Note: the PDK is modified. The flow below ran on ASAP7 with modified .lib files, in which the cells' delays, pin capacitances and power were randomly rescaled. The results are therefore not those of the original ASAP7. The other PDK files (.lef, .gds, wire RC) are unchanged.

`config.mk`:
```
export PLATFORM = asap7
export DESIGN_NAME = dmi_initiator_flat
export DESIGN_NICKNAME = d
export VERILOG_FILES = /design/src/rtl/dmi_pkg.sv /design/src/rtl/dmi_if.sv /design/src/rtl/dmi_timeout_ctr.sv /design/src/rtl/dmi_initiator.sv /design/src/flat_wrapper.sv
export SDC_FILE = /design/constraint.sdc
export NUM_CORES = 1
export LEC_CHECK = 0
export ABC_AREA = 0
export BUFFER_PORTS_ARGS = -buffer_cell BUFx2_ASAP7_75t_R
export CAP_MARGIN = 20
export CORE_MARGIN = 1
export CORE_UTILIZATION = 30
export CORNER = TC
export DETAILED_ROUTE_END_ITERATION = 8
export HOLD_SLACK_MARGIN = 2.0
export PLACE_DENSITY = 0.57
export SYNTH_ARGS = -nofsm -noshare
export SYNTH_HDL_FRONTEND = slang
export SYNTH_HIERARCHICAL = 1
export SYNTH_MINIMUM_KEEP_SIZE = 0
export SYNTH_SLANG_ARGS = --single-unit
export TC_NLDM_LIB_FILES = /design/modified/asap7sc7p5t_AO_RVT_TT_nldm_211120.lib /design/modified/asap7sc7p5t_INVBUF_RVT_TT_nldm_220122.lib /design/modified/asap7sc7p5t_OA_RVT_TT_nldm_211120.lib /design/modified/asap7sc7p5t_SIMPLE_RVT_TT_nldm_211120.lib /design/modified/asap7sc7p5t_SEQ_RVT_TT_nldm_220123.lib
```
`constraint.sdc`:
```
# times in ps, capacitances in fF
create_clock -name clock -period 580 [get_ports clock]
set_clock_uncertainty 15 [all_clocks]
set_input_delay 116 -clock clock [delete_from_list [all_inputs] [get_ports clock]]
set_output_delay 116 -clock clock [all_outputs]
set_load 3 [all_outputs]
```
`src/rtl/dmi_pkg.sv`:
```
// dmi_pkg: shared definitions for the DTM-side DMI initiator.
//   - op / status encodings used on the JTAG dmi register and the DMI bus
//   - initiator state enum
//   - request/response structs at the default DMI widths
package dmi_pkg;

    localparam int DMI_ADDR_W = 7;
    localparam int DMI_DATA_W = 32;

    // Request op field (scan-in and DMI request).
    typedef enum logic [1:0] {
        OP_NOP   = 2'd0,
        OP_READ  = 2'd1,
        OP_WRITE = 2'd2,
        OP_RSVD  = 2'd3
    } dmi_op_e;

    // Status values (DM response op, dmistat, scan-out op).
    localparam logic [1:0] ST_OK     = 2'd0;
    localparam logic [1:0] ST_FAILED = 2'd2;
    localparam logic [1:0] ST_BUSY   = 2'd3;

    typedef enum logic [1:0] {
        S_IDLE,
        S_SEND,
        S_WAIT_RESP
    } state_e;

    typedef struct packed {
        logic [DMI_ADDR_W-1:0] addr;
        logic [DMI_DATA_W-1:0] data;
        logic [1:0]            op;
    } dmi_req_t;

    typedef struct packed {
        logic [DMI_DATA_W-1:0] data;
        logic [1:0]            op;
    } dmi_resp_t;

endpackage

```
`src/rtl/dmi_if.sv`:
```
// dmi_if: DMI request/response channel between the DTM (master) and the
// debug module (slave). Valid/ready handshakes complete on the clock edge
// where both are 1.
//   req_valid/req_ready, req_addr, req_data, req_op   master -> slave
//   resp_valid/resp_ready, resp_data, resp_op          slave -> master
interface dmi_if #(
    parameter int ADDR_W = 7,
    parameter int DATA_W = 32
);
    logic              req_valid;
    logic              req_ready;
    logic [ADDR_W-1:0] req_addr;
    logic [DATA_W-1:0] req_data;
    logic [1:0]        req_op;
    logic              resp_valid;
    logic              resp_ready;
    logic [DATA_W-1:0] resp_data;
    logic [1:0]        resp_op;

    modport master (
        output req_valid, req_addr, req_data, req_op, resp_ready,
        input  req_ready, resp_valid, resp_data, resp_op
    );

    modport slave (
        input  req_valid, req_addr, req_data, req_op, resp_ready,
        output req_ready, resp_valid, resp_data, resp_op
    );
endinterface

```
`src/rtl/dmi_timeout_ctr.sv`:
```
// dmi_timeout_ctr: response watchdog for the DMI initiator.
//   clock, reset_n  sole clock, synchronous active-low reset
//   enable          count this cycle (initiator is waiting for a response)
//   clear           restart from zero (initiator is not waiting)
//   expire          1 in the cycle whose edge brings the count to TIMEOUT
// TIMEOUT = 0 disables the watchdog. The count saturates and never wraps.
module dmi_timeout_ctr #(
    parameter int TIMEOUT = 1024
) (
    input  logic clock,
    input  logic reset_n,
    input  logic enable,
    input  logic clear,
    output logic expire
);
    localparam int CNT_W = (TIMEOUT > 0) ? $clog2(TIMEOUT + 1) : 1;
    localparam logic [CNT_W-1:0] LIMIT = CNT_W'(TIMEOUT);
    localparam logic [CNT_W-1:0] LAST  = CNT_W'(TIMEOUT - 1);

    logic [CNT_W-1:0] count;

    // NOTE: sequential state uses non-blocking assignments so every flop
    // samples pre-edge values regardless of block ordering.
    always_ff @(posedge clock) begin
        if (!reset_n)
            count <= '0;
        else if (clear)
            count <= '0;
        else if (enable && count != LIMIT)
            count <= count + 1'b1;
    end

    // Fire on the increment that reaches TIMEOUT so the initiator's status
    // changes on that same edge.
    assign expire = (TIMEOUT > 0) && enable && !clear && (count == LAST);
endmodule

```
`src/rtl/dmi_initiator.sv`:
```
// dmi_initiator: DTM side of the Debug Module Interface.
//   clock, reset_n                 sole clock, synchronous active-low reset
//   upd_valid/addr/data/op         Update-DR of the JTAG dmi register
//   cap_valid                      Capture-DR strobe (capture data is always valid)
//   cap_addr/data/op               value loaded into the dmi shift register
//   dmireset, dmihardreset         one-cycle dtmcs controls
//   dmistat                        sticky status: 0 ok, 2 failed, 3 busy
//   dmi                            DMI request/response channel (master side)
module dmi_initiator
    import dmi_pkg::*;
#(
    parameter int ADDR_W  = 7,
    parameter int DATA_W  = 32,
    parameter int TIMEOUT = 1024
) (
    input  logic              clock,
    input  logic              reset_n,
    input  logic              upd_valid,
    input  logic [ADDR_W-1:0] upd_addr,
    input  logic [DATA_W-1:0] upd_data,
    input  logic [1:0]        upd_op,
    input  logic              cap_valid,
    output logic [ADDR_W-1:0] cap_addr,
    output logic [DATA_W-1:0] cap_data,
    output logic [1:0]        cap_op,
    input  logic              dmireset,
    input  logic              dmihardreset,
    output logic [1:0]        dmistat,
    dmi_if.master             dmi
);
    state_e            state, state_n;
    logic [1:0]        stat_q, stat_n;
    logic              discard_q, discard_n;
    logic [ADDR_W-1:0] addr_q;
    logic [DATA_W-1:0] data_q;
    logic [1:0]        op_q;
    logic [DATA_W-1:0] cap_data_q, cap_data_n;
    logic              load_req;
    logic              expire;
    logic              unused_cap_valid;

    // Capture outputs are continuously valid, so the strobe carries no work.
    assign unused_cap_valid = cap_valid;

    dmi_timeout_ctr #(.TIMEOUT(TIMEOUT)) u_timeout (
        .clock   (clock),
        .reset_n (reset_n),
        .enable  (state == S_WAIT_RESP),
        .clear   (state != S_WAIT_RESP),
        .expire  (expire)
    );

    // NOTE: every variable driven here gets a default first, so no path
    // leaves one unassigned and no latch is inferred.
    always_comb begin
        state_n    = state;
        stat_n     = stat_q;
        discard_n  = discard_q;
        cap_data_n = cap_data_q;
        load_req   = 1'b0;

        // A response owed to an abandoned request is swallowed here.
        if (discard_q && dmi.resp_valid)
            discard_n = 1'b0;

        if (dmihardreset) begin
            stat_n  = ST_OK;
            state_n = S_IDLE;
            // Abandoning with a request the DM has accepted (or is accepting
            // now) leaves a response still owed to us.
            if (state == S_WAIT_RESP && !dmi.resp_valid)
                discard_n = 1'b1;
            else if (state == S_SEND && dmi.req_ready)
                discard_n = 1'b1;
        end else begin
            if (dmireset)
                stat_n = ST_OK;
            unique case (state)
                S_IDLE: begin
                    if (upd_valid && stat_n == ST_OK &&
                        (upd_op == OP_READ || upd_op == OP_WRITE)) begin
                        load_req = 1'b1;
                        state_n  = S_SEND;
                    end
                end
                S_SEND: begin
                    if (dmi.req_ready)
                        state_n = S_WAIT_RESP;
                    if (upd_valid && stat_n == ST_OK)
                        stat_n = ST_BUSY;
                end
                S_WAIT_RESP: begin
                    if (dmi.resp_valid && !discard_q) begin
                        state_n    = S_IDLE;
                        cap_data_n = dmi.resp_data;
                        if (dmi.resp_op == ST_FAILED)
                            stat_n = ST_FAILED;
                    end else if (expire) begin
                        state_n   = S_IDLE;
                        stat_n    = ST_FAILED;
                        discard_n = 1'b1;
                    end
                    if (upd_valid && stat_n == ST_OK)
                        stat_n = ST_BUSY;
                end
                default: state_n = S_IDLE;
            endcase
        end
    end

    always_ff @(posedge clock) begin
        if (!reset_n) begin
            state      <= S_IDLE;
            stat_q     <= ST_OK;
            discard_q  <= 1'b0;
            addr_q     <= '0;
            data_q     <= '0;
            op_q       <= '0;
            cap_data_q <= '0;
        end else begin
            state      <= state_n;
            stat_q     <= stat_n;
            discard_q  <= discard_n;
            cap_data_q <= cap_data_n;
            if (load_req) begin
                addr_q <= upd_addr;
                data_q <= upd_data;
                op_q   <= upd_op;
            end
        end
    end

    assign dmi.req_valid  = (state == S_SEND);
    assign dmi.req_addr   = addr_q;
    assign dmi.req_data   = data_q;
    assign dmi.req_op     = op_q;
    assign dmi.resp_ready = (state == S_WAIT_RESP) || discard_q;

    assign dmistat  = stat_q;
    assign cap_addr = addr_q;
    assign cap_data = cap_data_q;
    assign cap_op   = (stat_q != ST_OK) ? stat_q :
                      ((state != S_IDLE) ? ST_BUSY : ST_OK);
endmodule

```
`src/flat_wrapper.sv`:
```
// flat-port wrapper written by rule: the top's interface ports become plain ports
module dmi_initiator_flat import dmi_pkg::*;
#(
    parameter int ADDR_W  = 7,
    parameter int DATA_W  = 32,
    parameter int TIMEOUT = 1024
)
  (clock, reset_n, upd_valid, upd_addr, upd_data, upd_op, cap_valid, cap_addr, cap_data, cap_op, dmireset, dmihardreset, dmistat, dmi_req_valid, dmi_req_addr, dmi_req_data, dmi_req_op, dmi_resp_ready, dmi_req_ready, dmi_resp_valid, dmi_resp_data, dmi_resp_op);
  dmi_if #(.ADDR_W(ADDR_W), .DATA_W(DATA_W)) dmi_i ();
  input  logic clock;
  input  logic reset_n;
  input  logic upd_valid;
  input  logic [ADDR_W-1:0] upd_addr;
  input  logic [DATA_W-1:0] upd_data;
  input  logic [1:0] upd_op;
  input  logic cap_valid;
  output logic [ADDR_W-1:0] cap_addr;
  output logic [DATA_W-1:0] cap_data;
  output logic [1:0] cap_op;
  input  logic dmireset;
  input  logic dmihardreset;
  output logic [1:0] dmistat;
  output wire logic [$bits(dmi_i.req_valid)-1:0] dmi_req_valid;
  output wire logic [$bits(dmi_i.req_addr)-1:0] dmi_req_addr;
  output wire logic [$bits(dmi_i.req_data)-1:0] dmi_req_data;
  output wire logic [$bits(dmi_i.req_op)-1:0] dmi_req_op;
  output wire logic [$bits(dmi_i.resp_ready)-1:0] dmi_resp_ready;
  input wire logic [$bits(dmi_i.req_ready)-1:0] dmi_req_ready;
  input wire logic [$bits(dmi_i.resp_valid)-1:0] dmi_resp_valid;
  input wire logic [$bits(dmi_i.resp_data)-1:0] dmi_resp_data;
  input wire logic [$bits(dmi_i.resp_op)-1:0] dmi_resp_op;
  assign dmi_req_valid = dmi_i.req_valid;
  assign dmi_req_addr = dmi_i.req_addr;
  assign dmi_req_data = dmi_i.req_data;
  assign dmi_req_op = dmi_i.req_op;
  assign dmi_resp_ready = dmi_i.resp_ready;
  assign dmi_i.req_ready = dmi_req_ready;
  assign dmi_i.resp_valid = dmi_resp_valid;
  assign dmi_i.resp_data = dmi_resp_data;
  assign dmi_i.resp_op = dmi_resp_op;
  dmi_initiator #(.ADDR_W(ADDR_W), .DATA_W(DATA_W), .TIMEOUT(TIMEOUT)) u_core (.clock(clock), .reset_n(reset_n), .upd_valid(upd_valid), .upd_addr(upd_addr), .upd_data(upd_data), .upd_op(upd_op), .cap_valid(cap_valid), .cap_addr(cap_addr), .cap_data(cap_data), .cap_op(cap_op), .dmireset(dmireset), .dmihardreset(dmihardreset), .dmistat(dmistat), .dmi(dmi_i));
endmodule
```
`asap7_excerpts/config.mk`:
```
# From asap7/config.mk (excerpt)
# The design's config.mk overrides what is set with ?=.
export DONT_USE_CELLS          = *x1p*_ASAP7* *xp*_ASAP7*
export DONT_USE_CELLS          += SDF* ICG*
export IO_PLACER_H             ?= M4
export IO_PLACER_V             ?= M5
export PLACE_DENSITY ?= 0.60
export MIN_ROUTING_LAYER       ?= M2
export MIN_CLK_ROUTING_LAYER   ?= M4
export MAX_ROUTING_LAYER       ?= M7
```
`asap7_excerpts/tech.lef`:
```
# From asap7/lef/asap7_tech_1x_201209.lef (excerpt)
LAYER M1
  TYPE ROUTING ;
  DIRECTION VERTICAL ;
  PITCH 0.036 ;
  WIDTH 0.018 ;
END M1
LAYER M2
  TYPE ROUTING ;
  DIRECTION HORIZONTAL ;
  WIDTH 0.018 ;
  PITCH 0.045 0.036 ;
END M2
LAYER M3
  TYPE ROUTING ;
  DIRECTION VERTICAL ;
  PITCH 0.036 ;
  WIDTH 0.018 ;
END M3
LAYER M4
  TYPE ROUTING ;
  DIRECTION HORIZONTAL ;
  PITCH 0.048 ;
  WIDTH 0.024 ;
END M4
LAYER M5
  TYPE ROUTING ;
  DIRECTION VERTICAL ;
  PITCH 0.048 ;
  WIDTH 0.024 ;
END M5
LAYER M6
  TYPE ROUTING ;
  DIRECTION HORIZONTAL ;
  PITCH 0.064 ;
  WIDTH 0.032 ;
END M6
LAYER M7
  TYPE ROUTING ;
  DIRECTION VERTICAL ;
  PITCH 0.064 ;
  WIDTH 0.032 ;
  TYPE ROUTING ;
  DIRECTION VERTICAL ;
END M7
# From asap7/lef/asap7sc7p5t_28_R_1x_220121a.lef (excerpt)
SITE asap7sc7p5t
  CLASS CORE ;
  SIZE 0.054 BY 0.270 ;
END asap7sc7p5t
```
`asap7_excerpts/setRC.tcl`:
```
# From asap7/setRC.tcl (excerpt)
# Resistance in kohm and capacitance in fF, per um of wire. Final timing uses extracted values instead.
set_layer_rc -layer M2 -resistance 4.62311E-02 -capacitance 1.84542E-01
set_layer_rc -layer M3 -resistance 3.63251E-02 -capacitance 1.53955E-01
set_layer_rc -layer M4 -resistance 2.03083E-02 -capacitance 1.89434E-01
set_layer_rc -layer M5 -resistance 1.93005E-02 -capacitance 1.71593E-01
set_layer_rc -layer M6 -resistance 1.18619E-02 -capacitance 1.76146E-01
set_layer_rc -layer M7 -resistance 1.25311E-02 -capacitance 1.47030E-01
set_wire_rc -signal -resistance 3.23151E-02 -capacitance 1.73323E-01
set_wire_rc -clock -resistance 5.13971E-02 -capacitance 1.44549E-01
```
`asap7_excerpts/modified/cells.lib`:
```
/* Modified .lib (not the original ASAP7 values) */
/* An excerpt, not the whole library; the values are the modified ones that the flow read. Cells:
   for some kinds of gate, the type with the most total area after synthesis of the first run. It
   also covers part of the worst setup path after synthesis of the first run. Delay tables are given
   for some arcs of that path, cut to the rows and columns near its slews and loads. Where several
   tables fit an arc's edges, the slowest sets its delay; tables that set no delay on this path are
   left out. The other tables are samples, cut to their first index points. Units and nominal
   conditions, the same in each file, are given once. Other cells, attributes and tables are
   omitted. */
/* /design/modified/asap7sc7p5t_AO_RVT_TT_nldm_211120.lib (modified) */
library (asap7sc7p5t_AO_RVT_TT_nldm_211120) {
  delay_model : table_lookup;
  capacitive_load_unit (1,ff);
  leakage_power_unit : "1pW";
  time_unit : "1ps";
  voltage_unit : "1V";
  nom_voltage : 0.7;
  lu_table_template (delay_template_7x7_x1) {
    variable_1 : input_net_transition;
    variable_2 : total_output_net_capacitance;
  }
  cell (AO21x1_ASAP7_75t_R) {
    area : 0.08748;
    leakage_power () {
      value : 184.426;
    }
    pin (Y) {
      direction : output;
      function : "(A1 * A2) + (B)";
      max_capacitance : 46.08;
      timing () {
        related_pin : "B";
        timing_sense : positive_unate;
        timing_type : combinational;
        when : "(!A1 * A2)";
        cell_rise (delay_template_7x7_x1) {
          index_1 ("10, 20, 40");
          index_2 ("0.72, 1.44, 2.88, 5.76");
          values ( \
            "16.2903, 19.5356, 25.6805, 37.7022", \
            "19.4072, 22.6623, 28.8197, 40.8676", \
            "23.7611, 27.0678, 33.2915, 45.3863" \
          );
        }
      }
    }
    pin (A1) {
      direction : input;
      capacitance : 0.483742;
    }
    pin (A2) {
      direction : input;
      capacitance : 0.495917;
    }
    pin (B) {
      direction : input;
      capacitance : 0.496541;
    }
  }
}
/* /design/modified/asap7sc7p5t_INVBUF_RVT_TT_nldm_220122.lib (modified) */
library (asap7sc7p5t_INVBUF_RVT_TT_nldm_211120) {
  lu_table_template (delay_template_7x7_x1) {
    variable_1 : input_net_transition;
    variable_2 : total_output_net_capacitance;
  }
  power_lut_template (power_template_7x7_x1) {
    variable_1 : input_transition_time;
    variable_2 : total_output_net_capacitance;
  }
  cell (BUFx2_ASAP7_75t_R) {
    area : 0.0729;
    pin (Y) {
      direction : output;
      function : "A";
      max_capacitance : 92.16;
      timing () {
        related_pin : "A";
        timing_sense : positive_unate;
        timing_type : combinational;
        cell_rise (delay_template_7x7_x1) {
          index_1 ("5, 10");
          index_2 ("1.44, 2.88, 5.76");
          values ( \
            "15.4252, 18.4452, 23.8874", \
            "17.0444, 20.001, 25.5428" \
          );
        }
      }
    }
    pin (A) {
      direction : input;
      capacitance : 0.42208;
    }
  }
  cell (BUFx6f_ASAP7_75t_R) {
    area : 0.1458;
    leakage_power () {
      value : 892.213;
    }
    pin (Y) {
      direction : output;
      function : "A";
      max_capacitance : 184.32;
      internal_power () {
        related_pin : "A";
        rise_power (power_template_7x7_x1) {
          index_1 ("5, 10, 20");
          index_2 ("2.88, 5.76");
          values ( \
            "0.35551, 0.371615", \
            "0.348192, 0.363139", \
            "0.33794, 0.350398" \
          );
        }
      }
    }
    pin (A) {
      direction : input;
      capacitance : 0.950267;
    }
  }
  cell (INVx1_ASAP7_75t_R) {
    area : 0.04374;
    leakage_power () {
      value : 70.0876;
    }
    pin (Y) {
      direction : output;
      function : "!A";
      max_capacitance : 46.08;
    }
    pin (A) {
      direction : input;
      capacitance : 0.669522;
    }
  }
  cell (INVx2_ASAP7_75t_R) {
    area : 0.05832;
    pin (Y) {
      direction : output;
      function : "!A";
      max_capacitance : 92.16;
      timing () {
        related_pin : "A";
        timing_sense : negative_unate;
        timing_type : combinational;
        cell_fall (delay_template_7x7_x1) {
          index_1 ("20, 40, 80");
          index_2 ("2.88, 5.76");
          values ( \
            "20.115, 28.0654", \
            "26.7758, 37.5588", \
            "35.5045, 50.5928" \
          );
        }
      }
    }
    pin (A) {
      direction : input;
      capacitance : 1.28823;
    }
  }
}
/* /design/modified/asap7sc7p5t_OA_RVT_TT_nldm_211120.lib (modified) */
library (asap7sc7p5t_OA_RVT_TT_nldm_211120) {
  lu_table_template (delay_template_7x7_x1) {
    variable_1 : input_net_transition;
    variable_2 : total_output_net_capacitance;
  }
  power_lut_template (power_template_7x7_x1) {
    variable_1 : input_transition_time;
    variable_2 : total_output_net_capacitance;
  }
  cell (OA211x2_ASAP7_75t_R) {
    area : 0.11664;
    leakage_power () {
      value : 177.46;
    }
    pin (Y) {
      direction : output;
      function : "(A1 * B * C) + (A2 * B * C)";
      max_capacitance : 92.16;
      internal_power () {
        related_pin : "C";
        when : "(!A1 * A2 * B)";
        rise_power (power_template_7x7_x1) {
          index_1 ("5, 10");
          index_2 ("1.44, 2.88");
          values ( \
            "0.120418, 0.124373", \
            "0.119156, 0.123201" \
          );
        }
      }
    }
    pin (A1) {
      direction : input;
      capacitance : 0.351426;
    }
    pin (A2) {
      direction : input;
      capacitance : 0.372174;
    }
    pin (B) {
      direction : input;
      capacitance : 0.283545;
    }
    pin (C) {
      direction : input;
      capacitance : 0.291207;
    }
  }
  cell (OA21x2_ASAP7_75t_R) {
    area : 0.10206;
    pin (Y) {
      direction : output;
      function : "(A1 * B) + (A2 * B)";
      max_capacitance : 92.16;
      timing () {
        related_pin : "A1";
        timing_sense : positive_unate;
        timing_type : combinational;
        cell_rise (delay_template_7x7_x1) {
          index_1 ("5, 10, 20");
          index_2 ("1.44, 2.88");
          values ( \
            "24.4005, 28.6667", \
            "26.1599, 30.4232", \
            "29.9892, 34.1879" \
          );
        }
      }
    }
    pin (A1) {
      direction : input;
      capacitance : 0.399372;
    }
    pin (A2) {
      direction : input;
      capacitance : 0.421122;
    }
    pin (B) {
      direction : input;
      capacitance : 0.412311;
    }
  }
}
/* /design/modified/asap7sc7p5t_SIMPLE_RVT_TT_nldm_211120.lib (modified) */
library (asap7sc7p5t_SIMPLE_RVT_TT_nldm_211120) {
  lu_table_template (delay_template_7x7_x1) {
    variable_1 : input_net_transition;
    variable_2 : total_output_net_capacitance;
  }
  cell (AND2x2_ASAP7_75t_R) {
    area : 0.08748;
    leakage_power () {
      value : 170.756;
    }
    pin (Y) {
      direction : output;
      function : "(A * B)";
      max_capacitance : 92.16;
    }
    pin (A) {
      direction : input;
      capacitance : 0.483326;
    }
    pin (B) {
      direction : input;
      capacitance : 0.526322;
    }
  }
  cell (AND3x1_ASAP7_75t_R) {
    area : 0.08748;
    pin (Y) {
      direction : output;
      function : "(A * B * C)";
      max_capacitance : 46.08;
      timing () {
        related_pin : "B";
        timing_sense : positive_unate;
        timing_type : combinational;
        cell_rise (delay_template_7x7_x1) {
          index_1 ("10, 20, 40");
          index_2 ("0.72, 1.44");
          values ( \
            "27.4741, 31.7367", \
            "30.0526, 34.2907", \
            "34.4916, 38.875" \
          );
        }
      }
    }
    pin (A) {
      direction : input;
      capacitance : 0.589755;
    }
    pin (B) {
      direction : input;
      capacitance : 0.553015;
    }
    pin (C) {
      direction : input;
      capacitance : 0.55229;
    }
  }
  cell (NAND2x1_ASAP7_75t_R) {
    area : 0.08748;
    leakage_power () {
      value : 176.997;
    }
    pin (Y) {
      direction : output;
      function : "(!A) + (!B)";
      max_capacitance : 46.08;
      timing () {
        related_pin : "A";
        timing_sense : negative_unate;
        timing_type : combinational;
        cell_fall (delay_template_7x7_x1) {
          index_1 ("10, 20, 40, 80");
          index_2 ("2.88, 5.76");
          values ( \
            "12.3886, 19.1501", \
            "14.4219, 21.2092", \
            "17.6358, 25.1555", \
            "22.2755, 31.307" \
          );
        }
      }
    }
    pin (A) {
      direction : input;
      capacitance : 0.752539;
    }
    pin (B) {
      direction : input;
      capacitance : 0.752652;
    }
  }
  cell (NOR2x1_ASAP7_75t_R) {
    area : 0.08748;
    leakage_power () {
      value : 156.74;
    }
    pin (Y) {
      direction : output;
      function : "(!A * !B)";
      max_capacitance : 46.08;
      timing () {
        related_pin : "A";
        timing_sense : negative_unate;
        timing_type : combinational;
        cell_rise (delay_template_7x7_x1) {
          index_1 ("5, 10");
          index_2 ("0.72, 1.44, 2.88");
          values ( \
            "7.88173, 10.2644, 14.9582", \
            "9.15863, 11.5601, 16.2783" \
          );
        }
      }
    }
    pin (A) {
      direction : input;
      capacitance : 0.921251;
    }
    pin (B) {
      direction : input;
      capacitance : 0.935806;
    }
  }
  cell (OR2x2_ASAP7_75t_R) {
    area : 0.08748;
    leakage_power () {
      value : 285.353;
    }
    pin (Y) {
      direction : output;
      function : "(A) + (B)";
      max_capacitance : 92.16;
    }
    pin (A) {
      direction : input;
      capacitance : 0.395239;
    }
    pin (B) {
      direction : input;
      capacitance : 0.406196;
    }
  }
  cell (OR5x1_ASAP7_75t_R) {
    area : 0.11664;
    pin (Y) {
      direction : output;
      function : "(A) + (B) + (C) + (D) + (E)";
      max_capacitance : 46.08;
      timing () {
        related_pin : "B";
        timing_sense : positive_unate;
        timing_type : combinational;
        cell_fall (delay_template_7x7_x1) {
          index_1 ("20, 40");
          index_2 ("1.44, 2.88, 5.76");
          values ( \
            "53.7768, 61.8944, 75.1908", \
            "58.6216, 66.7324, 80.0228" \
          );
        }
      }
    }
    pin (A) {
      direction : input;
      capacitance : 0.402996;
    }
    pin (B) {
      direction : input;
      capacitance : 0.36634;
    }
    pin (C) {
      direction : input;
      capacitance : 0.365045;
    }
    pin (D) {
      direction : input;
      capacitance : 0.365536;
    }
    pin (E) {
      direction : input;
      capacitance : 0.394636;
    }
  }
  cell (XOR2x2_ASAP7_75t_R) {
    area : 0.16038;
    leakage_power () {
      value : 248.867;
    }
    pin (Y) {
      direction : output;
      function : "(A * !B) + (!A * B)";
      max_capacitance : 92.16;
      timing () {
        related_pin : "A";
        timing_sense : positive_unate;
        timing_type : combinational;
        when : "!B";
        cell_rise (delay_template_7x7_x1) {
          index_1 ("5, 10, 20");
          index_2 ("1.44, 2.88, 5.76");
          values ( \
            "25.0851, 29.3394, 36.6306", \
            "26.3987, 30.6501, 37.9412", \
            "28.8345, 33.0661, 40.3318" \
          );
        }
      }
    }
    pin (A) {
      direction : input;
      capacitance : 0.755086;
    }
    pin (B) {
      direction : input;
      capacitance : 0.797065;
    }
  }
}
/* /design/modified/asap7sc7p5t_SEQ_RVT_TT_nldm_220123.lib (modified) */
library (asap7sc7p5t_SEQ_RVT_TT_nldm_220123) {
  lu_table_template (delay_template_7x7) {
    variable_1 : input_net_transition;
    variable_2 : total_output_net_capacitance;
  }
  power_lut_template (passive_power_template_7x1) {
    variable_1 : input_transition_time;
  }
  cell (DFFHQNx1_ASAP7_75t_R) {
    area : 0.2916;
    leakage_power () {
      value : 406.634;
    }
    pin (QN) {
      direction : output;
      function : "IQN";
      max_capacitance : 46.08;
      timing () {
        related_pin : "CLK";
        timing_sense : non_unate;
        timing_type : rising_edge;
        cell_fall (delay_template_7x7) {
          index_1 ("5, 10");
          index_2 ("0.72, 1.44");
          values ( \
            "43.1267, 48.0976", \
            "44.7785, 49.7482" \
          );
        }
      }
    }
    pin (CLK) {
      direction : input;
      capacitance : 0.43201;
      internal_power () {
        when : "(!D * !QN)";
        fall_power (passive_power_template_7x1) {
          index_1 ("5, 10");
          values ( \
            "0.361517, 0.359355" \
          );
        }
      }
    }
    pin (D) {
      direction : input;
      capacitance : 0.508528;
    }
    ff (IQN,IQNN) {
      clocked_on : "CLK";
      next_state : "!D";
    }
  }
}
```
Results with the modified .lib:
### Word level (Yosys, flattened, before mapping)

Cells that the tools add are included.
W data, S select, Z words.

| word-level totals | value |
|---|---|
| output and inout port bits | 86 |
| bits of input ports | 83 |
| word-level logic and storage cells | 73 |
| bits in registers | 89 |

| cells by class | value |
|---|---|
| eq/ne operators | 11 |
| add/sub/neg operators | 1 |
| reductions and logical operators | 24 |
| bitwise logic cells | 2 |
| mux-type cells | 27 |

Operator list:

| kind | number |
|---|---|
| $mux W2 | 15 |
| $add A11 B1 Y11 const B | 1 |
| $eq A11 B10 Y1 const B | 1 |
| $ne A11 B11 Y1 const B | 1 |
| $logic_and A1 B1 Y1 | 10 |
| $mux W1 | 10 |
| $eq A2 B2 Y1 const B | 3 |
| $logic_not A2 Y1 | 3 |
| $pmux W2 S3 | 1 |
| $reduce_and A3 Y1 | 2 |
| $eq A2 B1 Y1 const B | 2 |
| $ne A2 B1 Y1 const B | 2 |
| $pmux W2 S2 | 1 |
| $reduce_bool A2 Y1 | 2 |
| $reduce_or A2 Y1 | 2 |
| $logic_not A1 Y1 | 3 |
| $ne A3 B1 Y1 const B | 1 |
| $logic_or A1 B1 Y1 | 2 |
| $ne A2 B2 Y1 const B | 1 |
| $not A1 Y1 | 2 |

### Depth between registers and ports, before layout

Gate-level depths: netlist of the first run.

| logic depth | value |
|---|---|
| depth after elaboration | 12 |
| mapped depth | 12 |
| mapped depth without buffers | 10 |

### Cells and area by module

Netlist of the first run, hierarchy kept.

Modules (own cells, without submodules):

| module | times used | area each (um^2) | cells an instance |
|---|---|---|---|
| dmi_initiator | 1 | 56.046 | 451 |
| dmi_timeout_ctr | 1 | 7.859 | 58 |

### Worst setup path after synthesis of the first run

No wires, ideal clock.

| path | value |
|---|---|
| kind | register to register |
| start | register u_core.state[1] |
| end | register u_core.stat_q[1], in the netlist u_core/dmistat[1] |
| path slack | 206.4 ps |
| setup time | 12.6 ps |
| period minus slack after synthesis | 373.6 ps |
| required time | 552.4 ps |
| arrival | 346.0 ps |
| stages on the path, launching flop included | 13 |
| path through | DFFHQNx1 -> BUFx6f -> INVx1 -> NAND2x1 -> INVx2 -> INVx2 -> OR5x1 -> OR3x1 -> INVx2 -> AO21x1 -> AND3x1 -> OA21x2 -> BUFx2 |

| on the way | value |
|---|---|
| cells in the longest elaborated chain, start to end | 12 |
| elaborated cells between the ends (all ways) | 14 |
| classes of those cells | eq/ne (3); mux (6); reduce/logical (5) |

Ends and longest elaborated chain:

| item | line | RTL |
|---|---|---|
| start, declared | dmi_initiator.sv:31 | `state_e state, state_n;` |
| start signal, assigned | dmi_initiator.sv:121 | `state <= state_n;` |
| $ne A2 B2 Y1 | dmi_initiator.sv:49 | `.clear (state != S_WAIT_RESP),` |
| $logic_not A1 Y1 | dmi_timeout_ctr.sv:35 | `assign expire = (TIMEOUT > 0) && enable && !clear && (count == LAST);` |
| $logic_and A1 B1 Y1 (*) (2 in a row) | dmi_timeout_ctr.sv:35 |  |
| named net u_core.expire | dmi_initiator.sv:39 | `logic expire;` |
| $mux W2 (*) | dmi_initiator.sv:98 | `end else if (expire) begin` |
| $mux W2 (*) | dmi_initiator.sv:93 | `if (dmi.resp_valid && !discard_q) begin` |
| $mux W2 (*) | dmi_initiator.sv:78 | `unique case (state)` |
| $mux W2 (*) | dmi_initiator.sv:66 | `if (dmihardreset) begin` |
| $logic_not A2 Y1 | dmi_initiator.sv:103 | `if (upd_valid && stat_n == ST_OK)` |
| $logic_and A1 B1 Y1 | dmi_initiator.sv:103 |  |
| $mux W2 (*) | dmi_initiator.sv:103 |  |
| $pmux W2 S2 (*) | dmi_initiator.sv:78 |  |
| end signal, assigned | dmi_initiator.sv:122 | `stat_q <= stat_n;` |
| end, declared | dmi_initiator.sv:32 | `logic [1:0] stat_q, stat_n;` |

The timed path passes the listed nets; every way through them passes the cells marked *. The select of a mux whose other input is x is not followed.
A chain may end at the register's enable or synchronous reset.

### Final worst setup path of the first run

Same ends and word-level chain as after synthesis.

### Use of the excerpt's cells after synthesis of the first run

Cells by type:

| library cell | number | area of all instances (um^2) |
|---|---|---|
| DFFHQNx1 | 89 | 25.952 |
| OA211x2 | 75 | 8.748 |
| BUFx6f | 44 | 6.415 |
| BUFx2 | 65 | 4.738 |
| OR2x2 | 46 | 4.024 |
| INVx1 | 84 | 3.674 |
| NAND2x1 | 41 | 3.587 |
| XOR2x2 | 5 | 0.802 |
| AND2x2 | 8 | 0.700 |
| AO21x1 | 8 | 0.700 |
| AND3x1 | 7 | 0.612 |
| OA21x2 | 4 | 0.408 |
| INVx2 | 4 | 0.233 |
| OR5x1 | 2 | 0.233 |
| NOR2x1 | 1 | 0.087 |
| types not in the excerpt (12) | 26 | 2.989 |
| total | 509 | 63.904 |

### Worst setup path after synthesis of the first run, arc by arc

No wires, ideal clock.

| launch | value |
|---|---|
| kind | register to register |
| launch clock arrival | 0.0 ps |

Arcs:

| library cell | arc | transitions | input transition (ps) | load (fF) | arc delay (ps) | arrival at the output (ps) |
|---|---|---|---|---|---|---|
| DFFHQNx1 | CLK -> QN | rise -> fall | 0.0 | 0.95 | 43.1 | 43.1 |
| BUFx6f | A -> Y | fall -> fall | 19.7 | 4.39 | 20.1 | 63.1 |
| INVx1 | A -> Y | fall -> rise | 8.8 | 1.67 | 18.8 | 81.9 |
| NAND2x1 | A -> Y | rise -> fall | 26.8 | 3.71 | 17.5 | 99.5 |
| INVx2 | A -> Y | fall -> rise | 22.7 | 1.88 | 19.8 | 119.3 |
| INVx2 | A -> Y | rise -> fall | 22.0 | 3.35 | 22.1 | 141.4 |
| OR5x1 | B -> Y | fall -> fall | 24.7 | 1.68 | 56.2 | 197.6 |
| OR3x1 | C -> Y | fall -> fall | 26.1 | 1.29 | 39.3 | 237.0 |
| INVx2 | A -> Y | fall -> rise | 18.0 | 0.90 | 14.2 | 251.2 |
| AO21x1 | B -> Y | rise -> rise | 14.5 | 1.49 | 21.2 | 272.3 |
| AND3x1 | B -> Y | rise -> rise | 18.6 | 1.15 | 32.2 | 304.5 |
| OA21x2 | A1 -> Y | rise -> rise | 18.9 | 0.42 | 26.6 | 331.1 |
| BUFx2 | A -> Y | rise -> rise | 9.3 | 0.51 | 14.9 | 346.0 |

| end of the path | value |
|---|---|
| arrival | 346.0 ps |
| required time | 552.4 ps |
| path slack | 206.4 ps |

Results with the modified .lib:
==> key figures, run 1 <==
Setup path
  • Worst setup EP type: flip-flop
  • Reg2Reg Setup Slack: around 170 ps
  • CP max FO: 8
  • Startpoint class of the critical path: flip-flop
  • WS Path Type: flip-flop to flip-flop
  • Critical Path RT: 611 ps
  • Crit path DAT: 445 ps

Clocking
  • CTS tree: built
  • Insertion delay to the later sink of the worst-skew pair: roughly 56 ps
  • CTS root buf: BUFx4
  • CTS Hold Buffers Added: 0
  • Clock Tree Buf Depth: 2
  • CTS clock-pin slew for the worst setup and hold paths: ~22 ps
  • Clock sink total: 89
  • H-tree Lvls: 3
  • PostCTS Resize Cnt: 0
  • Cts bufs inserted: 9
  • Post-CTS Setup Repair Bufs: 0

Synthesis
  • Sequential fraction of the synthesis area: 40.6%
  • Synth Register Bits: 89
  • Gate count of the mapped netlist: ~510
  • Yosys Warn Count: 34
  • Netlist cell types: 27
  • Mapped Nets: 592
  • FFs w/ async S/R, synth: 0%
  • Syn avg cell area: 0.126 um^2
  • Top FF cell, synth: DFFHQNx1
  • Synthesized area: 63.9 um^2

Run status
  • Status: finished clean

Power and ir drop
  • Leak pwr: 0.117 uW
  • Sequential power share: about half
  • Comb pwr share: 17.4%
  • Sw Share: about a third
  • Switch Pwr: 78.6 uW
  • PwrDens: ~3600 nW/um^2
  • Max IR drop VDD: 0.000911 V
  • Internal Power: ~170 uW
  • Clk network pwr share: around 34%

Timing
  • Fin Setup TNS: 0 ps
  • Final Critical Period: 413 ps
  • Final period utilization: 71.3%
  • Max-slew violation count: 0
  • RSZ-0062 raised after global routing: no
  • Final hold vios: 0
  • Slew headroom: 35.3%
  • Worst-Margin Slew: just over 200 ps
  • Setup Viol. Count Final: 0
  • Fmax: 2420 MHz

Placed design
  • RePlAce Congestion: approximately 0.53
  • DP HPWL: around 920 um
  • Post-Place Cell Area: 68.0 um^2
  • PortBufs: 167

Layout
  • Nets: approximately 660
  • Total of fill cells in the finished design: ~1000
  • Diode count: 0
  • Ratio of cells with drive above 1 in the final layout: 56.2%
  • Commonest non-fill, non-tap cells in the layout: BUFx2 (167), DFFHQNx1 (89), INVx1 (84)
  • Synth-to-layout area growth: 8.67%
  • Commonest non-fill, non-tap cell in the layout: BUFx2
  • Post-route cell area: between 60 and 70 um^2

Floorplan
  • Ports: 169
  • Initial Util: between 30% and 40%
  • CORE AREA: between 200 and 250 um^2
  • DIE AREA: 275 um^2
  • FP Rows: 53
  • Die Span X: 16.6 um
  • Height of the die: 16.6 um

Drt
  • Vias per cell: 6.00
  • Post-route DRC: 0
  • Wire per inst: ~1.8 um
  • First-pass DRT Iterations: 4
  • Vias after detailed routing: about 4000
  • Post-DRT Antenna Nets: 0
  • M2 WL: 471 um
  • Number of DRC markers in iteration 0: 77
  • M4 Wirelength: 104 um
  • M3 routed WL: 559 um
  • Final Routed Wirelength: about 1.2 mm

Run
  • Max Cap Viol: 0

Global routing
  • Total GRT Usage: 5.49%
  • First-pass GRT wire length: 1.97 mm
  • Pin count of the biggest net entering global routing: 78
  • Gr ovfl total: 0
  • Vias in the first global route: 4059

Worst hold path
  • Hold Crit Class: flip-flop to flip-flop
-- final cells by class --
type	instances	area, um^2	area share [%]
clock buffer	10	1.24	1.78
timing repair buffer	168	12.3	17.7
clock inverter	3	0.190	0.273
multi-input combinational	222	22.8	32.8
sequential	89	26.0	37.4
inverter	88	3.91	5.63
tap	106	3.09	4.45
-- cell usage after synthesis, types with 4 or more instances --
| library cell | n | area share, % |
|---|---|---|
| AND2x2 | 8 | 1.1 |
| AND3x1 | 7 | 0.96 |
| AO21x1 | 8 | 1.1 |
| AO32x1 | 4 | 0.73 |
| BUFx2 | 65 | 7.4 |
| BUFx6f | 44 | 10 |
| DFFHQNx1 | 89 | 41 |
| INVx1 | 84 | 5.7 |
| INVx2 | 4 | 0.37 |
| NAND2x1 | 41 | 5.6 |
| OA211x2 | 75 | 14 |
| OA21x2 | 4 | 0.64 |
| OAI21x1 | 4 | 0.73 |
| OR2x2 | 46 | 6.3 |
| OR3x1 | 4 | 0.55 |
| OR4x1 | 4 | 0.64 |
| XOR2x2 | 5 | 1.3 |
-- cells by family (layout without fill, tap and decap cells) --
family	count (synthesis)	after routing	share of synthesized area [%]
AO/OA/AOI/OAI	97	97	17.3
XOR/XNOR	6	6	1.53
buffers and inverters	198	269	23.7
flip-flops	89	89	40.6
AND/OR/NAND/NOR	119	119	16.8
-- registers in the layout, summed over array words and instances, names as in the netlist --
register                cells
u_core/u_timeout/count     11
u_core/cap_data            32
u_core/dmi.req_op           2
u_core/dmi.req_data        32
u_core/dmistat              2
u_core/state                2
u_core/cap_addr             7
u_core/discard_q            1
-- through the flow --
stage / power, uW / hold slack [ps] / std cells / setup slack, ps / utilization (%)
floorplan: 166 / 39.9 / 509 / 206 / -
global placement: 169 / 43.1 / 673 / 170 / 32.7
detailed placement: 170 / 44.2 / 673 / 165 / 32.7
CTS: 254 / 44.5 / 686 / 168 / 33.4
global route: 261 / 47.5 / 686 / 149 / 33.4
finish: 249 / 44.3 / 686 / 167 / 33.4
-- power groups by stage --
| stage | Combinational (uW) | Sequential [uW] | Clock (uW) |
|---|---|---|---|
| 3_3_place_gp | 43.4 | 126 | 0 |
| 6_report | 43.4 | 121 | 85.0 |
| 4_1_cts | 44.1 | 121 | 88.9 |
| 5_1_grt | 46.2 | 121 | 93.4 |
| 2_1_floorplan | 40.2 | 126 | 0 |
| 3_5_place_dp | 43.8 | 126 | 0 |
-- path summary, 6_finish.rpt --
check / from / end / cells past startpoint
max reg2reg: u_core/state[1] / u_core/dmistat[1] / 10
min: u_core/u_timeout/count[0] / u_core/u_timeout/count[0] / 1
max: u_core/state[1] / u_core/dmistat[1] / 10
min reg2reg: u_core/u_timeout/count[0] / u_core/u_timeout/count[0] / 1
-- critical path, stage by stage, from the launching register on --
cell and delay, ps:
DFFHQNx1 72, INVx1 40, NAND2x1 22, INVx2 24
INVx2 27, OR5x1 59, OR3x1 40, INVx2 15
AO21x1 22, AND3x1 36, OA21x2 29
-- metal layers --
layer	global-route usage, %	up-vias	part of all wire, %
M2	11.2	2068	38
M1	-	1680	-
M3	10.1	251	45
M5	3.60	0	8.3
M4	2.11	119	8.4
M6	0	0	0
M7	0	-	0
(Power assumes the default switching activity.)
==> run 2, diff against run 1 <==
- PLACE_DENSITY: 0.57 -> 0.59
- clock period: 580 -> 370 ps (I/O delays scaled with it)
Results with the modified .lib:
==> key figures, run 2 (synthesis gave the netlist of run 1 again) <==
Clocking
  • CTS clock-pin slew for the worst setup and hold paths: 23 ps (about the same)
  • PostCTS Resize Cnt: 0 (unchanged)
  • Clock sink total: 89 (unchanged)
  • H-tree Lvls: 3 (unchanged)
  • Clock Tree Buf Depth: 2 (unchanged)
  • Cts bufs inserted: 9 (unchanged)
  • Post-CTS Setup Repair Bufs: 0 (unchanged)
  • CTS root buf: BUFx4
  • CTS Hold Buffers Added: 0 (unchanged)
  • CTS tree: built
  • Insertion delay to the later sink of the worst-skew pair: 56 ps (about the same)

Power and ir drop
  • Leak pwr: 0.121 uW (+3.1%)
  • Total Power: 406 uW (+63%)
  • Max IR drop VDD: 0.00141 V (+55%)
  • PwrDens: 5770 nW/um^2 (+60%)

Setup path
  • Critical Path RT: 399 ps (-212 ps)
  • Worst-path cell chain: INVx2 > NAND2x1 > INVx2 > INVx2 > OR5x1 > OR3x1 > INVx2 > AO21x1 > AND3x1 > OA21x2
  • WS Path Type: flip-flop to flip-flop
  • Startpoint class of the critical path: flip-flop
  • Crit path max-delay cell type: OR5x1
  • Top Family by Delay on Critical Path: simple AND/OR/NAND/NOR gates
  • CP max FO: 3 (-5)
  • Critical Path Most Common Cell: INVx2
  • Max incr delay on CP: 57 ps (-15 ps)
  • Worst setup EP type: flip-flop
  • Crit path DAT: 376 ps (-69 ps)
  • Worst Path Buf+Inv: 4 (unchanged)
  • Reg2Reg Setup Slack: 23 ps (-143 ps)

Global routing
  • Total GRT Usage: 5.54% (+0.051 points)
  • Vias in the first global route: 4092 (+0.81%)
  • Gr ovfl total: 0 (unchanged)
  • First-pass GRT wire length: 1.98 mm (+0.41%)
  • Pin count of the biggest net entering global routing: 65 (-17%)

Run
  • Max Cap Viol: 0 (unchanged)

Floorplan
  • Initial Util: 30.7% (unchanged)
  • Die Span X: 16.6 um (unchanged)
  • CORE AREA: 208 um^2 (unchanged)
  • Ports: 169 (unchanged)
  • DIE AREA: 275 um^2 (unchanged)
  • FP Rows: 53 (unchanged)
  • Height of the die: 16.6 um (unchanged)

Layout
  • Final core occ: 33.9% (+0.47 points)
  • Diode count: 0 (unchanged)
  • Commonest non-fill, non-tap cells in the layout: BUFx2 (167), DFFHQNx1 (89), INVx1 (83)
  • Commonest non-fill, non-tap cell in the layout: BUFx2
  • Synth-to-layout area growth: 10.2%
  • Nets: 668 (+1.1%)
  • Ratio of cells with drive above 1 in the final layout: 57.1% (+0.91 points)
  • Total of fill cells in the finished design: 983 (-3.6%)

Timing
  • Final period utilization: 93.7% (+22 points)
  • Final Critical Period: 347 ps (-66.8 ps)
  • Worst-Margin Slew: 171 ps (-36.1 ps)
  • Fin Setup TNS: 0 ps (unchanged)
  • Setup Viol. Count Final: 0 (unchanged)
  • Final hold vios: 0 (unchanged)
  • Fmax: 2880 MHz (+19%)
  • Hold Slack: 29.2 ps (-15.1 ps)
  • RSZ-0062 raised after global routing: no
  • Slew headroom: 46.6% (+11 points)
  • Max-slew violation count: 0 (unchanged)

Drt
  • First-pass DRT Iterations: 4 (unchanged)
  • Post-DRT Antenna Nets: 0 (unchanged)
  • M4 Wirelength: 134 um (+29%)
  • Post-route DRC: 0 (unchanged)
  • M2 WL: 494 um (+4.9%)
  • Number of DRC markers in iteration 0: 94 (+22%)
  • Wire per inst: 1.79 um (-1.1%)
  • Vias per cell: 5.88 (-2.0%)
  • Final Routed Wirelength: 1.24 mm (+0.32%)
  • M3 routed WL: 522 um (-6.6%)
  • Vias after detailed routing: 4093 (-0.61%)

Placed design
  • PortBufs: 167 (unchanged)
  • RePlAce Congestion: 0.543 (+2.1%)
  • DP HPWL: 917 um (+0.19%)

Run status
  • Status: finished clean

Worst hold path
  • Hold Crit Class: primary input to flip-flop
-- run 2: worst paths after layout --
kind | start | endpoint | depth (start not counted)
worst max-delay path | u_core/state[1] | u_core/dmistat[1] | 10
worst min-delay path | dmihardreset | u_core/discard_q | 2
worst max register to register | u_core/state[1] | u_core/dmistat[1] | 10
worst min register to register | u_core/u_timeout/count[0] | u_core/u_timeout/count[0] | 1
-- run 2: area by class of cell --
cell class | count | area, um^2 | area share [%]
Multi-Input combinational cell | 222 | 22.8 | 32.4
Inverter | 88 | 3.92 | 5.57
Timing Repair Buffer | 175 | 12.9 | 18.3
Tap cell | 106 | 3.09 | 4.39
Clock inverter | 3 | 0.233 | 0.331
Clock buffer | 13 | 1.55 | 2.19
Sequential cell | 89 | 26.0 | 36.9
-- run 2: metal layers --
| layer | global-route usage [%] | up-vias | part of all wire [%] |
|---|---|---|---|
| M1 | - | 1697 | - |
| M2 | 11.5 | 2048 | 40 |
| M3 | 9.71 | 249 | 42 |
| M4 | 3.10 | 99 | 11 |
| M5 | 3.13 | 0 | 7.4 |
| M6 | 0 | 0 | 0 |
| M7 | 0 | - | 0 |
-- run 2: per-stage QoR --
stage / worst slack [ps] / instances / cell area [um^2]
finish: 23.3 / 696 / 70.4
global route: 7.90 / 696 / 70.4
CTS: 22.7 / 696 / 70.4
detailed placement: 23.0 / 680 / 68.6
global placement: 22.9 / 680 / 68.6
floorplan: 1.30 / 509 / 63.9
-- run 2: power by group --
part	total [uW]	leakage [uW]	switching [uW]	internal (uW)
logic	69.0	0.0815	33.7	35.2
clock network	148	0.00459	91.0	56.8
registers	189	0.0347	2.73	187
total	406	0.121	127	278
==> run 3, diff against run 2 <==
- CELL_PAD_IN_SITES_DETAIL_PLACEMENT: not set -> 1
- CELL_PAD_IN_SITES_GLOBAL_PLACEMENT: not set -> 1
- PLACE_DENSITY: 0.59 -> 0.7
- clock period: 370 -> 360 ps (I/O delays scaled with it)
Results with the modified .lib:
==> key figures, run 3 (synthesis gave the netlist of run 1 again) <==
Run status
  • Status: finished clean

Setup path
  • Reg2Reg Setup Slack: 18 ps (-5 ps)
  • Critical Path RT: 390 ps (-9 ps)
  • Crit path max-delay cell type: DFFHQNx1
  • Max incr delay on CP: 61 ps (+4 ps)
  • CP max FO: 5 (+2)
  • Startpoint class of the critical path: flip-flop
  • Worst setup EP type: flip-flop
  • Reg2Reg Capture Point: u_core/dmistat[1]
  • Crit path DAT: 372 ps (-4 ps)
  • WS Path Type: flip-flop to flip-flop
  • Worst-path cell chain: INVx3 > NAND2x2 > INVx3 > INVx2 > OR5x1 > OR3x1 > INVx2 > AO21x1 > AND3x1 > OA21x2
  • R2R Path Start: u_core/state[1]
  • FF-to-FF path depth: 10 (unchanged)

Clocking
  • CTS clock-pin slew for the worst setup and hold paths: 24 ps (about the same)
  • Clock Tree Buf Depth: 2 (unchanged)
  • Clock sink total: 89 (unchanged)
  • CTS tree: built
  • CTS root buf: BUFx4
  • Cts bufs inserted: 9 (unchanged)
  • Insertion delay to the later sink of the worst-skew pair: 56 ps (about the same)
  • H-tree Lvls: 3 (unchanged)

Timing
  • Max-slew violation count: 0 (unchanged)
  • Worst-Margin Slew: 96.4 ps (-74.5 ps)
  • Final hold vios: 0 (unchanged)
  • Final Critical Period: 342 ps (-4.99 ps)
  • Hold Slack: 24.8 ps (-4.41 ps)
  • Setup Viol. Count Final: 0 (unchanged)
  • Fin Setup TNS: 0 ps (unchanged)
  • Final period utilization: 94.9% (+1.2 points)
  • RSZ-0062 raised after global routing: no
  • Fmax: 2930 MHz (+1.5%)
  • Slew headroom: 69.9% (+23 points)

Floorplan
  • CORE AREA: 208 um^2 (unchanged)
  • Initial Util: 30.7% (unchanged)
  • Height of the die: 16.6 um (unchanged)
  • FP Rows: 53 (unchanged)
  • DIE AREA: 275 um^2 (unchanged)
  • Ports: 169 (unchanged)
  • Die Span X: 16.6 um (unchanged)

Layout
  • Diode count: 0 (unchanged)
  • Synth-to-layout area growth: 11.7%
  • Commonest non-fill, non-tap cells in the layout: BUFx2 (167), DFFHQNx1 (89), INVx1 (83)
  • Ratio of cells with drive above 1 in the final layout: 57.8% (+0.67 points)
  • Commonest non-fill, non-tap cell in the layout: BUFx2
  • Nets: 675 (+1.0%)
  • Final core occ: 34.3% (+0.46 points)
  • Post-route cell area: 71.4 um^2 (+1.3%)

Worst hold path
  • Hold Path Sink: u_core/discard_q
  • Min-delay src: dmihardreset
  • Worst hold stages: 2 (unchanged)
  • Hold Crit Class: primary input to flip-flop

Drt
  • Vias per cell: 6.00 (+2.0%)
  • Post-route DRC: 0 (unchanged)
  • Number of DRC markers in iteration 0: 131 (+39%)
  • First-pass DRT Iterations: 4 (unchanged)
  • Wire per inst: 1.92 um (+7.4%)
  • Final Routed Wirelength: 1.35 mm (+8.5%)
  • Post-DRT Antenna Nets: 0 (unchanged)
  • Vias after detailed routing: 4217 (+3.0%)

Global routing
  • Pin count of the biggest net entering global routing: 45 (-31%)
  • First-pass GRT wire length: 2.11 mm (+7.0%)
  • Gr ovfl total: 0 (unchanged)
  • Total GRT Usage: 5.94% (+0.40 points)
  • Vias in the first global route: 4474 (+9.3%)

Power and ir drop
  • Total Power: 435 uW (+7.2%)
  • Leak pwr: 0.125 uW (+3.3%)
  • PwrDens: 6100 nW/um^2 (+5.8%)
  • Max IR drop VDD: 0.00158 V (+12%)

Placed design
  • Post-Place Cell Area: 69.2 um^2 (+0.74%)
  • DP HPWL: 1.04 mm (+13%)
  • PortBufs: 167 (unchanged)
  • RePlAce Congestion: 0.545 (+0.41%)

Run
  • Max Cap Viol: 0 (unchanged)
## run 3: changes by cell type in the layout (fill, tap and decap cells not counted)
cell     change
BUFx3        +7
BUFx4        -3
INVx5        +2
BUFx16f      +1
INVx2        -1
INVx6        +1
NAND2x1      -1
NAND2x2      +1
## run 3: routing by layer
metal / global-route usage, % / up-vias / routed length (um)
M3: 11.1 / 219 / 604
M4: 2.57 / 124 / 109
M7: 0 / - / 0
M6: 0 / 0 / 0
M1: - / 1711 / -
M2: 11.7 / 2163 / 503
M5: 3.98 / 0 / 131
## run 3: worst max-delay path by stage
stage                                from                end  depth (start not counted)
after floorplan           u_core/state[1]  u_core/dmistat[1]                         12
after global placement    u_core/state[1]  u_core/dmistat[1]                         10
after detailed placement  u_core/state[1]  u_core/dmistat[1]                         10
after CTS                 u_core/state[1]  u_core/dmistat[1]                         10
after global routing      u_core/state[1]  u_core/dmistat[1]                         10
final                     u_core/state[1]  u_core/dmistat[1]                         10
## run 3: final cells by class
| cell class | count | area (um^2) |
|---|---|---|
| inverter | 88 | 3.95 |
| clock buffer | 11 | 1.56 |
| fill | 1238 | 136 |
| tap | 106 | 3.09 |
| clock inverter | 5 | 0.467 |
| multi-input combinational | 222 | 22.9 |
| sequential | 89 | 26.0 |
| timing repair buffer | 182 | 13.5 |
## run 3: worst max-delay path, delay by kind of cell (launching register included)
kind            cells  cell delay, ps
compound gates      2              50
flops               1              61
simple gates        4             136
buf+inv             4              69
## run 3: power by group
| group | internal (uW) | switching [uW] | total (uW) |
|---|---|---|---|
| Combinational | 36.4 | 34.9 | 71.4 |
| Sequential | 192 | 2.94 | 195 |
| Clock | 64.2 | 105 | 169 |
| Total | 292 | 143 | 435 |
## run 3: timing repair
item                                    CTS  global route
endpoints found under the hold margin     0             0
endpoints found under the setup margin    0             1
hold buffers                              0             0
gates resized for setup                   0             1
setup buffers                             0             2
## run 3: per-stage QoR
| step | cells | setup slack (ps) |
|---|---|---|
| floorplan | 509 | 1.72 |
| global placement | 685 | 8.60 |
| detailed placement | 685 | 7.21 |
| CTS | 701 | 5.72 |
| global route | 703 | 4.46 |
| finish | 703 | 18.3 |
